$ cat config.mk
export PLATFORM = asap7
export DESIGN_NAME = pipeline_ctrl
export DESIGN_NICKNAME = d
export VERILOG_FILES = /design/src/rtl/pipeline_ctrl.sv
export SDC_FILE = /design/constraint.sdc
export NUM_CORES = 1
export LEC_CHECK = 0
export ABC_CLOCK_PERIOD_IN_PS = 430
export BUFFER_PORTS_ARGS = -buffer_cell BUFx2_ASAP7_75t_R
export CAP_MARGIN = 20
export CELL_PAD_IN_SITES_DETAIL_PLACEMENT = 1
export CELL_PAD_IN_SITES_GLOBAL_PLACEMENT = 1
export CORE_ASPECT_RATIO = 0.75
export CORE_UTILIZATION = 32
export CORNER = TC
export CTS_BUF_LIST = BUFx2_ASAP7_75t_R
export DETAILED_ROUTE_END_ITERATION = 7
export GPL_TIMING_DRIVEN = 0
export HOLD_SLACK_MARGIN = 15.0
export PLACE_DENSITY_LB_ADDON = 0.12
export SLEW_MARGIN = 25
export SYNTH_ARGS = -nofsm -noshare
export SYNTH_HDL_FRONTEND = slang
export SYNTH_SLANG_ARGS = --single-unit
$ cat constraint.sdc
# times in ps, capacitances in fF
create_clock -name clk_i -period 430 [get_ports clk_i]
set_input_delay 86 -clock clk_i [delete_from_list [all_inputs] [get_ports clk_i]]
set_output_delay 86 -clock clk_i [all_outputs]
set_load 5 [all_outputs]
$ cat src/rtl/pipeline_ctrl.sv
// Pipeline hazard controller for a five-stage in-order core.
// Tracks the destination of the instructions in EX, MEM and WB, selects
// operand forwarding, inserts load-use bubbles, freezes the pipe while a
// load waits on data memory and squashes IF/ID on a taken branch.
// Stall and flush decisions are combinational so they act in the same
// cycle as the hazard; the slots, state and counters are registered.
//
//   state      | meaning
//   -----------+-----------------------------------------------------------
//   RUN        | normal flow, slots advance every cycle
//   LOAD_STALL | previous cycle inserted a load-use bubble into EX
//   MEM_WAIT   | load in MEM waiting for mem_ready_i, whole pipe frozen

module pipeline_ctrl #(
  parameter int CNT_W = 16
) (
  input  logic             clk_i,
  input  logic             rst_i,
  input  logic             id_valid_i,
  input  logic [4:0]       id_rs1_i,
  input  logic [4:0]       id_rs2_i,
  input  logic [4:0]       id_rd_i,
  input  logic             id_we_i,
  input  logic             id_is_load_i,
  input  logic [31:0]      ex_result_i,
  input  logic [31:0]      mem_result_i,
  input  logic [31:0]      wb_data_i,
  input  logic             mem_ready_i,
  input  logic             branch_taken_i,
  output logic             is_fwd_a_o,
  output logic             is_fwd_b_o,
  output logic [31:0]      dat_fwd_a_o,
  output logic [31:0]      dat_fwd_b_o,
  output logic             stall_if_o,
  output logic             stall_id_o,
  output logic             stall_all_o,
  output logic             flush_id_o,
  output logic [CNT_W-1:0] stall_cnt_o,
  output logic [CNT_W-1:0] flush_cnt_o
);

  typedef enum logic [1:0] {
    RUN        = 2'd0,
    LOAD_STALL = 2'd1,
    MEM_WAIT   = 2'd2
  } state_t;

  typedef struct packed {
    logic       valid;
    logic [4:0] rd;
    logic       we;
    logic       is_load;
  } slot_t;

  state_t            state;
  slot_t             ex_slot;
  slot_t             mem_slot;
  slot_t             wb_slot;
  slot_t             id_slot;
  logic [CNT_W-1:0]  stall_cnt;
  logic [CNT_W-1:0]  flush_cnt;

  logic              mem_wait;
  logic              load_use;
  logic              do_flush;
  logic              do_ld_stall;
  logic [32:0]       fwd_a;
  logic [32:0]       fwd_b;

  // Pick the youngest producer of src; a load still in EX has no data yet,
  // so it never forwards (the load-use bubble covers it).
  function automatic logic [32:0] fwd_pick(
    input logic [4:0]  src,
    input slot_t       ex_s,
    input slot_t       mem_s,
    input slot_t       wb_s,
    input logic [31:0] ex_d,
    input logic [31:0] mem_d,
    input logic [31:0] wb_d
  );
    logic [32:0] res;
    res = '0;
    if (src != 5'd0) begin
      if (ex_s.valid && ex_s.we && !ex_s.is_load && (ex_s.rd == src)) begin
        res = {1'b1, ex_d};
      end else if (mem_s.valid && mem_s.we && (mem_s.rd == src)) begin
        res = {1'b1, mem_d};
      end else if (wb_s.valid && wb_s.we && (wb_s.rd == src)) begin
        res = {1'b1, wb_d};
      end
    end
    return res;
  endfunction

  // Hazard detection and priority: memory wait, then branch, then load-use.
  always_comb begin
    if (state == MEM_WAIT) begin
      mem_wait = !mem_ready_i;
    end else begin
      mem_wait = mem_slot.valid && mem_slot.is_load && !mem_ready_i;
    end
    load_use = id_valid_i && ex_slot.valid && ex_slot.is_load &&
               (ex_slot.rd != 5'd0) &&
               ((ex_slot.rd == id_rs1_i) || (ex_slot.rd == id_rs2_i));
    do_flush    = !mem_wait && branch_taken_i;
    do_ld_stall = !mem_wait && !branch_taken_i && load_use;
    id_slot     = id_valid_i ? {1'b1, id_rd_i, id_we_i, id_is_load_i} : '0;
  end

  // Operand forwarding from the current slots.
  always_comb begin
    fwd_a = fwd_pick(id_rs1_i, ex_slot, mem_slot, wb_slot,
                     ex_result_i, mem_result_i, wb_data_i);
    fwd_b = fwd_pick(id_rs2_i, ex_slot, mem_slot, wb_slot,
                     ex_result_i, mem_result_i, wb_data_i);
  end

  // Control outputs, held quiet while reset is asserted.
  always_comb begin
    is_fwd_a_o  = rst_i && fwd_a[32];
    is_fwd_b_o  = rst_i && fwd_b[32];
    dat_fwd_a_o = rst_i ? fwd_a[31:0] : 32'd0;
    dat_fwd_b_o = rst_i ? fwd_b[31:0] : 32'd0;
    stall_if_o  = rst_i && do_ld_stall;
    stall_id_o  = rst_i && do_ld_stall;
    stall_all_o = rst_i && mem_wait;
    flush_id_o  = rst_i && do_flush;
    stall_cnt_o = stall_cnt;
    flush_cnt_o = flush_cnt;
  end

  // State and tracking slots: frozen during a memory wait, bubble on flush/stall.
  always_ff @(posedge clk_i) begin
    if (!rst_i) begin
      state    <= RUN;
      ex_slot  <= '0;
      mem_slot <= '0;
      wb_slot  <= '0;
    end else if (mem_wait) begin
      state <= MEM_WAIT;
    end else begin
      wb_slot  <= mem_slot;
      mem_slot <= ex_slot;
      if (do_flush || do_ld_stall) begin
        ex_slot <= '0;
      end else begin
        ex_slot <= id_slot;
      end
      state <= do_ld_stall ? LOAD_STALL : RUN;
    end
  end

  // Saturating stall and flush performance counters.
  always_ff @(posedge clk_i) begin
    if (!rst_i) begin
      stall_cnt <= '0;
      flush_cnt <= '0;
    end else begin
      if ((mem_wait || do_ld_stall) && (stall_cnt != '1)) begin
        stall_cnt <= stall_cnt + 1'b1;
      end
      if (do_flush && (flush_cnt != '1)) begin
        flush_cnt <= flush_cnt + 1'b1;
      end
    end
  end

endmodule

Word-level counts from Yosys, hierarchy flattened:

Index checks and enable logic that the tools add are counted.

* multiply operators: 0
* bitwise logic cells: 1
* equal/unequal tests: 9
* shift-type cells: 0
* mux-type cells: 15
* div/mod/pow operators: 0
* magnitude comparators: 0
* reduce and logical (&&, ||, !) cells: 37
* add/sub/neg operators: 2

Operator list (number)
* $mux 33: 8
* $mux 32: 2
* $add 16x1->16 const B: 2
* $ne 16x16->1 const B: 2
* $eq 5x5->1: 6
* $logic_and 1x1->1: 26
* $mux 8: 2
* $reduce_bool 5->1: 3
* $logic_not 1->1: 4
* $logic_or 1x1->1: 3
* $eq 2x2->1 const B: 1
* $mux 1: 2
* $mux 2: 1
* $reduce_or 2->1: 1
* $not 1->1: 1

* output and inout bits: 102
* bits of input ports: 118
* logic and storage cells: 79
* memory bits (read-only): 0
* bits in latches: 0
* memories: 0
* register bits after elaboration: 57
* memory bits (writable): 0

Logic depth before layout (Yosys ltp):

Gate-level depths: netlist of run 1.

* depth in word-level cells: 8
* gate-level depth with buffers: 8
* depth with buffers taken out: 6

Least setup slack after synthesis of run 1:

OpenSTA, ideal clock, no wires.

* kind: input to output
* start: input port id_rs2_i[2]
* end: output port dat_fwd_b_o[1]
* data required time: 344.0 ps
* stages: 7
* data arrival time: 320.7 ps
* setup slack: 23.3 ps
* buffers on the path: 1
* cell sequence: XOR2x2 AND4x1 AND3x1 NOR2x1 BUFx2 AO221x1 OA211x2

* cells in the longest elaborated chain, start to end: 7
* elaborated cells between the ends (all ways): 12

Ends and longest elaborated chain
* from (decl): RTL line 21 `input logic [4:0] id_rs2_i,`
* $eq 5x5->1: RTL line 88 `end else if (wb_s.valid && wb_s.we && (wb_s.rd == src)) begin`
* $logic_and 1x1->1: RTL line 88
* $mux 33: RTL line 88
* $mux 33: RTL line 86 `end else if (mem_s.valid && mem_s.we && (mem_s.rd == src)) begin`
* $mux 33: RTL line 84 `if (ex_s.valid && ex_s.we && !ex_s.is_load && (ex_s.rd == src)) begin`
* $mux 33 (*): RTL line 83 `if (src != 5'd0) begin`
* $mux 32 (*): RTL line 123 `dat_fwd_b_o = rst_i ? fwd_b[31:0] : 32'd0;`
* to (decl): RTL line 33 `output logic [31:0] dat_fwd_b_o,`

Mark *: on every way between the ends. The rest lies on a longest branch, timed or not.

Final worst setup path of run 1:

* start: register mem_slot[4] in the netlist's numbering
* end: output port dat_fwd_a_o[2]

* cells in the longest elaborated chain, start to end: 6

Ends and longest elaborated chain
* from (decl): RTL line 57 `slot_t mem_slot;`
* from (signal assigned): RTL line 143 `mem_slot <= ex_slot;`
* $eq 5x5->1: RTL line 86
* $logic_and 1x1->1: RTL line 86
* $mux 33: RTL line 86
* $mux 33: RTL line 84
* $mux 33: RTL line 83
* $mux 32: RTL line 122 `dat_fwd_a_o = rst_i ? fwd_a[31:0] : 32'd0;`
* to (decl): RTL line 32 `output logic [31:0] dat_fwd_a_o,`

Every way passes these cells.

==> results of run 1 <==
-- cell families (layout without fill, tap and decap cells) --
group | Yosys count | after routing | share of synthesized area
AO/OA/AOI/OAI | 199 | 199 | 0.3916
AND/OR/NAND/NOR | 127 | 127 | 0.1818
XOR/XNOR | 35 | 35 | 0.08559
flip-flops | 57 | 57 | 0.2528
buffers and inverters | 98 | 353 | 0.08825
-- worst reg2reg max path, stage delays in order, from the launching register on --
cell      delay [ps]
DFFHQNx1          65
BUFx3             27
XNOR2x1           19
OR5x2             68
BUFx6f            27
OA211x2           41
OR3x2             48
BUFx6f            29
OAI21x1           14
AND3x2            29
-- worst min-delay path by stage --
| stage | start | endpoint |
|---|---|---|
| floorplan | flush_cnt_o[0] | flush_cnt_o[0] |
| global placement | flush_cnt_o[0] | flush_cnt_o[0] |
| detailed placement | flush_cnt_o[0] | flush_cnt_o[0] |
| CTS | id_rd_i[3] | ex_slot[5] |
| global route | id_rd_i[3] | ex_slot[5] |
| finish | id_rd_i[3] | ex_slot[5] |
-- power by group through the flow --
stage | Combinational [uW] | Clock [uW] | Sequential (uW)
final | 52.7 | 88.8 | 160
after global routing | 55.2 | 95.7 | 160
after CTS | 52.5 | 90.8 | 160
after detailed placement | 50.4 | 0 | 167
after global placement | 49.8 | 0 | 167
after floorplan | 22.4 | 0 | 167
-- placed cells by master, fill, tap and decap left out, types with 2 or more instances in the layout --
master	n
AND2x2	15
AND2x4	2
AND3x1	19
AND3x2	2
AND4x1	5
AND5x1	2
AO21x1	8
AO221x1	63
AO31x2	5
AO32x1	7
AOI211x1	4
AOI21x1	4
AOI22x1	2
BUFx2	180
BUFx3	24
BUFx6f	89
DFFHQNx1	57
INVx1	53
INVx2	3
INVx4	2
NAND2x1	13
NAND2x2	2
NOR2x1	11
NOR2x2	3
NOR3x1	2
OA211x2	86
OA21x2	10
OAI21x1	6
OR2x2	6
OR3x1	20
OR4x1	10
OR4x2	2
OR5x1	7
OR5x2	2
XNOR2x2	17
XOR2x2	17
-- final cells by class --
class                      count  area share
inverter                      53     0.02461
timing repair buffer         239      0.2447
tap                           90     0.02786
multi-input combinational    361      0.4659
buffer                        45     0.04814
clock buffer                  10    0.007740
sequential                    57      0.1765
clock inverter                 6    0.004489
-- stage by stage --
stage                     setup TNS [ps]  hold WS, ps  total power (uW)  worst slack [ps]
after global placement             -2386        59.37             216.6            -55.54
after global routing               -2946        28.37             310.6            -48.23
after detailed placement           -2558        59.36             217.3            -63.10
after floorplan                        0        55.60             188.9             23.31
final                              -1834        37.29             301.2            -33.59
after CTS                          -2008        33.67             302.9            -36.90
-- state kept, by name, summed over array words and instances (netlist names) --
register,count
flush_cnt_o,16
wb_slot,7
ex_slot,8
stall_cnt_o,16
mem_slot,8
state,2
-- per-layer routing --
metal	track usage	wire (um)
M7	0	0
M6	0	0
M5	0.04726	189
M4	0.03077	213
M3	0.1746	959
M2	0.2376	922
-- timing repair --
item	4_1_cts	5_1_grt
setup endpoints to repair	68	68
resized for setup	261	11
gates cloned	4	2
pin swaps	44	5
setup buffers	13	1
==> flow_summary.yaml, run 1 <==
status:
  status: "finished, violations left"
  violations: "setup timing"
floorplanning:
  initial_core_util: 0.3275
  io_pins: 220
  die_width_um: 18.55
  die-area_um2: 267.4
  fp.dieH_um: 14.41
  core_um2: 200.8
  num_rows: 45
min_path:
  min_path_cells: 2
  worst_hold_path_type: "input port to flip-flop"
worst_setup_path:
  rr_endpoint: "stall_cnt_o[13]"
  path_cells: "BUFx3 -> XOR2x2 -> AND4x2 -> NAND2x2 -> AND2x4 -> BUFx6f -> AO221x1 -> OA211x2 -> BUFx6f"
  critPathCapture: "dat_fwd_a_o[2]"
  slowest_stage: "DFFHQNx1"
  r2r-start: "ex_slot[4]"
  critPathCaptureType: "output port"
  worst_ep_arrival_time_ps: 378
  startpoint_type: "flip-flop"
  crit_cells: 9
  required_ps: 344
  path_buf_inv: 3
  crit_type: "flip-flop to output port"
  crit_path_max_fanout: 10
  startpoint: "mem_slot[4]"
  r2r.worst_path.cells: 9
  cpLargestDelayFamily: "simple AND/OR/NAND/NOR gates"
  critPathMostFrequentCell: "BUFx6f"
  cpPeakStageDelay_ps: 62
  r2r_setup_slack_ps: 51
power:
  ir_worst_vdd_mv: 1.259
  p_leak_uw: 0.1158
  power.switching_uw: 87.17
  swShare: 0.2894
  power.internal_uw: 213.9
  power_frac_comb: 0.175
  p_per_area_nw_per_um2: 3198
  clockPowerShare: 0.295
  p_seq_frac: 0.530
place:
  io_buffer_count: 219
  routabilityCongestion: 0.6114
  dpl-instance-area_um2: 84.35
  dp.cells: 825
  hpwl_mm: 1.813
timing:
  tightestPinTransition_ps: 95.65
  hold_viol: 0
  fin_ws_ps: -33.59
  fin_skew_ps: 5.898
  max-slew-margin-rel: 0.7011
  fin_crit_sh: 1.078
  slew_violations: 0
  post-route-min-period_ps: 463.6
  rsz0062_at_grt: "true"
  fmax_ghz: 2.157
  setup_viol: 66
final_layout:
  fin_nets: 884
  finalInstanceArea_um2: 94.19
  layout-drive-gt1-share: 0.6161
  final_util: 0.4691
  seq_area_um2: 16.62
  antenna_cells: 0
  area_growth_pct: 43.24
  fillerInstances: 1356
  layout.cells.non_filler: 861
  multi_input_area_um2: 43.89
synthesis:
  syn_area_um2: 65.76
  synth_area_leaders: "DFFHQNx1 (25%), OA211x2 (15%), AO221x1 (14%), BUFx2 (4.3%), XNOR2x2 (4.1%)"
  ys_seq_elements: 57
  yosys-top-cells-count: "OA211x2 (86), AO221x1 (63), DFFHQNx1 (57)"
  synth_cells: 516
  synthArstFlopShare: 0
  yosysSeqAreaShare: 0.2528
  synth_ff_type: "DFFHQNx1"
  avgSynthCellArea_um2: 0.1274
  synth_top_area_frac: 0.2528
  yosys.cell_types.count: 38
  synth_most_common_cell: "OA211x2"
  ys_warn_count: 1
  yosysTopAreaCell: "DFFHQNx1"
  syn-num-nets: 634
global_routing:
  overflow: 0
  grt_pass1_wl_mm: 3.400
  grt_max_degree: 11
  grt_usage: 0.09958
  grt_pass1_vias: 6402
route:
  dr.pass1.iters: 4
  detail-route-antenna-nets: 0
  vias_per_cell: 7.898
  vias: 6800
  wl_per_cell_um: 2.654
  drtIter0Drc: 288
  drt-total-wl_mm: 2.285
  drc_errors: 0
clock_network:
  clock_sinks: 57
  cts_max_level: 3
  cts_tree: "built"
  worstSkewPairLatency_ps: 63
  cts_made_buffers: 9
  cts_buffer_depth: 2
  root_buffer: "BUFx2"
  cts_hold_buf: 0
  clk_pin_slew_ps: 32
job:
  maxCapViolCount: 0
No activity file was read; power rests on OpenSTA's default activity.
==> run 2, diff against run 1 <==
- ABC_CLOCK_PERIOD_IN_PS: 430 -> 380
- clock period: 430 -> 380 ps (I/O delays scaled with it)
==> flow_summary.yaml, run 2 (synthesis results as in run 1) <==
global_routing:
  grt_usage: 0.1007
  grt_pass1_wl_mm: 3.442
  overflow: 0
  grt_max_degree: 12
  grt_pass1_vias: 6494
final_layout:
  area_growth_pct: 43.24
  finalInstanceArea_um2: 94.19
  final_util: 0.4691
  layout-drive-gt1-share: 0.6166
  fillerInstances: 1390
  fin_nets: 885
  antenna_cells: 0
  final_cell_mix: "BUFx2 (175), OA211x2 (86), BUFx6f (85), AO221x1 (63), DFFHQNx1 (57)"
  layout_commonest_cell: "BUFx2"
route:
  dr.pass1.iters: 4
  drtIter0Drc: 271
  detail-route-antenna-nets: 0
  wl_per_cell_um: 2.679
  routed-wl-m4_um: 224
  vias: 6835
  drt-total-wl_mm: 2.309
  drc_errors: 0
  vias_per_cell: 7.929
  wl_m2_um: 943
  wl_m3_mm: 1.003
power:
  power.switching_uw: 104.2
  power_frac_comb: 0.172
  p_per_area_nw_per_um2: 3679
  ir_worst_vdd_mv: 1.362
  swShare: 0.3007
  power.internal_uw: 242.2
  p_leak_uw: 0.1156
  p_seq_frac: 0.522
  clockPowerShare: 0.306
place:
  io_buffer_count: 219
  hpwl_mm: 1.821
  routabilityCongestion: 0.5548
  dpl-instance-area_um2: 84.36
worst_setup_path:
  r2r.worst_path.cells: 8
  critPathCaptureType: "output port"
  rr_endpoint: "stall_cnt_o[13]"
  required_ps: 304
  critPathCapture: "dat_fwd_a_o[29]"
  r2r_setup_slack_ps: 7
  worst_ep_arrival_time_ps: 386
  startpoint: "mem_slot[6]"
  critPathMostFrequentCell: "BUFx6f"
  cpPeakStageDelay_ps: 68
  path_cells: "BUFx3 -> XOR2x2 -> AND4x2 -> NAND2x2 -> AND2x4 -> BUFx6f -> AO221x1 -> OA211x2 -> BUFx6f"
  startpoint_type: "flip-flop"
  r2r-start: "ex_slot[5]"
  crit_type: "flip-flop to output port"
  slowest_stage: "DFFHQNx1"
  crit_path_max_fanout: 10
timing:
  fin_skew_ps: 5.896
  slew_violations: 0
  max-slew-margin-rel: 0.6979
  post-route-min-period_ps: 461.8
  rsz0062_at_grt: "true"
  fin_ws_ps: -81.80
  tightestPinTransition_ps: 96.67
  hold_viol: 0
  fin_crit_sh: 1.215
  setup_viol: 68
  fmax_ghz: 2.165
floorplanning:
  fp.dieH_um: 14.41
  die-area_um2: 267.4
  io_pins: 220
  initial_core_util: 0.3275
  num_rows: 45
  core_um2: 200.8
  die_width_um: 18.55
clock_network:
  clk_pin_slew_ps: 34
  cts_buffer_depth: 2
  worstSkewPairLatency_ps: 65
  root_buffer: "BUFx2"
  cts_tree: "built"
  clock_sinks: 57
  cts_made_buffers: 9
  cts_max_level: 3
job:
  maxCapViolCount: 0
status:
  violations: "setup timing"
  status: "finished, violations left"
min_path:
  worst_hold_path_type: "input port to flip-flop"
## run 2: routing by layer
| metal | track usage | part of all wire |
|---|---|---|
| M2 | 0.2403 | 0.41 |
| M3 | 0.1838 | 0.43 |
| M4 | 0.03253 | 0.097 |
| M5 | 0.03659 | 0.060 |
| M6 | 0 | 0 |
| M7 | 0 | 0 |
## run 2: repair_timing
item | CTS | global route
hold endpoints to repair | 0 | 0
setup buffers | 17 | 5
pin swaps | 25 | 12
hold buffers | 0 | 0
endpoints found under the setup margin | 68 | 73
cloned | 2 | 1
resized for setup | 265 | 6
## run 2: worst min-delay path by stage
stage | start | endpoint | depth (start not counted)
6_report | id_rd_i[1] | ex_slot[3] | 2
5_1_grt | id_rd_i[2] | ex_slot[4] | 2
4_1_cts | id_rd_i[2] | ex_slot[4] | 2
3_5_place_dp | flush_cnt_o[0] | flush_cnt_o[0] | 1
3_3_place_gp | flush_cnt_o[0] | flush_cnt_o[0] | 1
2_1_floorplan | flush_cnt_o[0] | flush_cnt_o[0] | 1
## run 2: stage by stage
stage	power (uW)	setup slack, ps	setup TNS, ps	instances	hold slack, ps
2_1_floorplan	213.7	3.542	0	516	55.60
3_3_place_gp	245.2	-70.25	-3957	825	59.20
3_5_place_dp	246.2	-73.62	-4123	825	59.16
4_1_cts	347.8	-79.96	-4863	859	22.82
5_1_grt	356.4	-94.07	-5864	862	18.46
6_report	346.5	-81.80	-4862	862	25.94
## run 2: worst max-delay path, delay by kind of cell, from the launching register on
kind / cells / cell delay (ps)
AO/OA/AOI/OAI: 2 / 68
XOR/XNOR: 1 / 31
AND/OR/NAND/NOR: 3 / 80
buffers and inverters: 3 / 69
flip-flops: 1 / 68
## run 2: cell type report
class                      instances  area, um^2  share of cell area
sequential                        57       16.62              0.1765
multi-input combinational        361       43.89              0.4659
clock buffer                       9      0.6561            0.006966
buffer                            45       4.534             0.04814
tap                               90       2.624             0.02786
timing repair buffer             240       22.99              0.2441
clock inverter                     7      0.5540            0.005882
inverter                          53       2.318             0.02461
## run 2: power by group through the flow
stage | Combinational [uW] | Clock [uW] | Sequential, uW
2_1_floorplan | 25.3 | 0 | 188
5_1_grt | 62.4 | 113 | 181
3_3_place_gp | 56.5 | 0 | 189
3_5_place_dp | 57.3 | 0 | 189
4_1_cts | 59.5 | 108 | 181
6_report | 59.8 | 106 | 181
==> run 3, diff against run 2 <==
- REMOVE_ABC_BUFFERS: default -> 1
==> flow_summary.yaml, run 3 (synthesis results as in run 1) <==
final_layout:
  layout-drive-gt1-share: 0.6078
  multi_input_area_um2: 46.19
  area_growth_pct: 41.75
  fillerInstances: 1352
  antenna_cells: 0
  final_cell_mix: "BUFx2 (160), OA211x2 (86), BUFx6f (84), AO221x1 (63), DFFHQNx1 (57)"
  layout_commonest_cell: "BUFx2"
  fin_nets: 862
  seq_area_um2: 16.62
timing:
  fmax_ghz: 2.189
  rsz0062_at_grt: "true"
  fin_skew_ps: 5.906
  post-route-min-period_ps: 456.8
  slew_violations: 0
  setup_viol: 72
  tightestPinTransition_ps: 199.4
  setup_tns_ps: -4749
  hold_ws_ps: 28.75
  fin_ws_ps: -76.77
  max-slew-margin-rel: 0.3768
  hold_viol: 0
  fin_crit_sh: 1.202
clock_network:
  clk_pin_slew_ps: 30
  clock_sinks: 57
  worstSkewPairLatency_ps: 64
  cts_buffer_depth: 2
  root_buffer: "BUFx2"
  cts_max_level: 3
  cts_made_buffers: 9
  cts_tree: "built"
worst_setup_path:
  worst_ep_arrival_time_ps: 381
  critPathCaptureType: "output port"
  required_ps: 304
  crit_path_max_fanout: 8
  r2r_setup_slack_ps: -8
  startpoint_type: "flip-flop"
  crit_type: "flip-flop to output port"
global_routing:
  overflow: 0
  grt_use_m4: 0.03532
  top_usage_layer: "M2"
  grt_pass1_vias: 6480
  grt_max_degree: 59
  grt_pass1_wl_mm: 3.637
  grt_usage: 0.1086
  grtUsagem2: 0.2463
  gr-usage-m3: 0.2045
floorplanning:
  die_width_um: 18.55
  die-area_um2: 267.4
  core_um2: 200.8
  io_pins: 220
  initial_core_util: 0.3275
  num_rows: 45
  fp.dieH_um: 14.41
route:
  drt-total-wl_mm: 2.512
  dr.pass1.iters: 4
  wl_per_cell_um: 3.001
  detail-route-antenna-nets: 0
  drtIter0Drc: 247
  vias_per_cell: 8.216
  drc_errors: 0
  vias: 6877
power:
  p_per_area_nw_per_um2: 3572
  p_leak_uw: 0.1128
  power_uw: 333.0
  ir_worst_vdd_mv: 1.313
status:
  violations: "setup timing"
  status: "finished, violations left"
job:
  maxCapViolCount: 0
place:
  hpwl_mm: 1.663
  routabilityCongestion: 0.5870
  io_buffer_count: 219
min_path:
  worst_hold_path_type: "input port to flip-flop"
## run 3: cell types whose count changed in the layout (fill, tap and decap cells not counted), sizes merged
cell  previous run  this run
AND3            22        23
AND2            17        20
INV             60        58
NOR3             2         3
BUF            294       258
NOR2            14        19
OR2              7        10
## run 3: worst paths after layout
kind                            cells after the start         endpoint            from
worst max-delay path                                8  dat_fwd_a_o[28]      ex_slot[4]
worst min-delay path                                2       ex_slot[3]      id_rd_i[1]
worst max register to register                      8   stall_cnt_o[9]      ex_slot[3]
worst min register to register                      1   flush_cnt_o[0]  flush_cnt_o[0]
## run 3: final cells by class
class,count,area share
Sequential cell,57,0.1783
Clock buffer,9,0.007039
Clock inverter,5,0.003441
Tap cell,90,0.02816
Inverter,53,0.02487
Multi-Input combinational cell,374,0.4955
Timing Repair Buffer,249,0.2626
## run 3: layer usage
layer,vias to the layer above,routed length [um]
M1,2475,-
M2,3693,949
M3,551,1103
M4,158,282
M5,0,175
M6,0,0
M7,-,0
## run 3: worst max-delay path, stage by stage (launching register included)
cell and delay, ps:
DFFHQNx1 74, XNOR2x2 42, OR5x2 56, BUFx6f 25
NOR2x2 19, BUFx6f 26, AO221x1 20, OA211x2 28
BUFx6f 20
## run 3: power breakdown
part,internal [uW],switching (uW),total (uW)
Sequential,179,2.28,181
Clock,27.5,67.1,94.7
Combinational,29.8,27.6,57.5
Total,236,96.9,333
## run 3: repair_timing
item	4_1_cts	5_1_grt
hold buffers	0	0
pin swaps	15	13
setup buffers	15	10
setup endpoints to repair	68	81
gates resized for setup	233	14
cloned	16	2
## run 3: stage by stage
| step | instance area [um^2] | std cells | utilization | setup WS, ps |
|---|---|---|---|---|
| 2_1_floorplan | 62.27 | 471 | - | -120.9 |
| 3_3_place_gp | 80.86 | 780 | 0.4028 | -271.3 |
| 3_5_place_dp | 80.86 | 780 | 0.4028 | -273.6 |
| 4_1_cts | 91.30 | 825 | 0.4548 | -80.31 |
| 5_1_grt | 93.21 | 837 | 0.4643 | -94.18 |
| 6_report | 93.21 | 837 | 0.4643 | -76.77 |
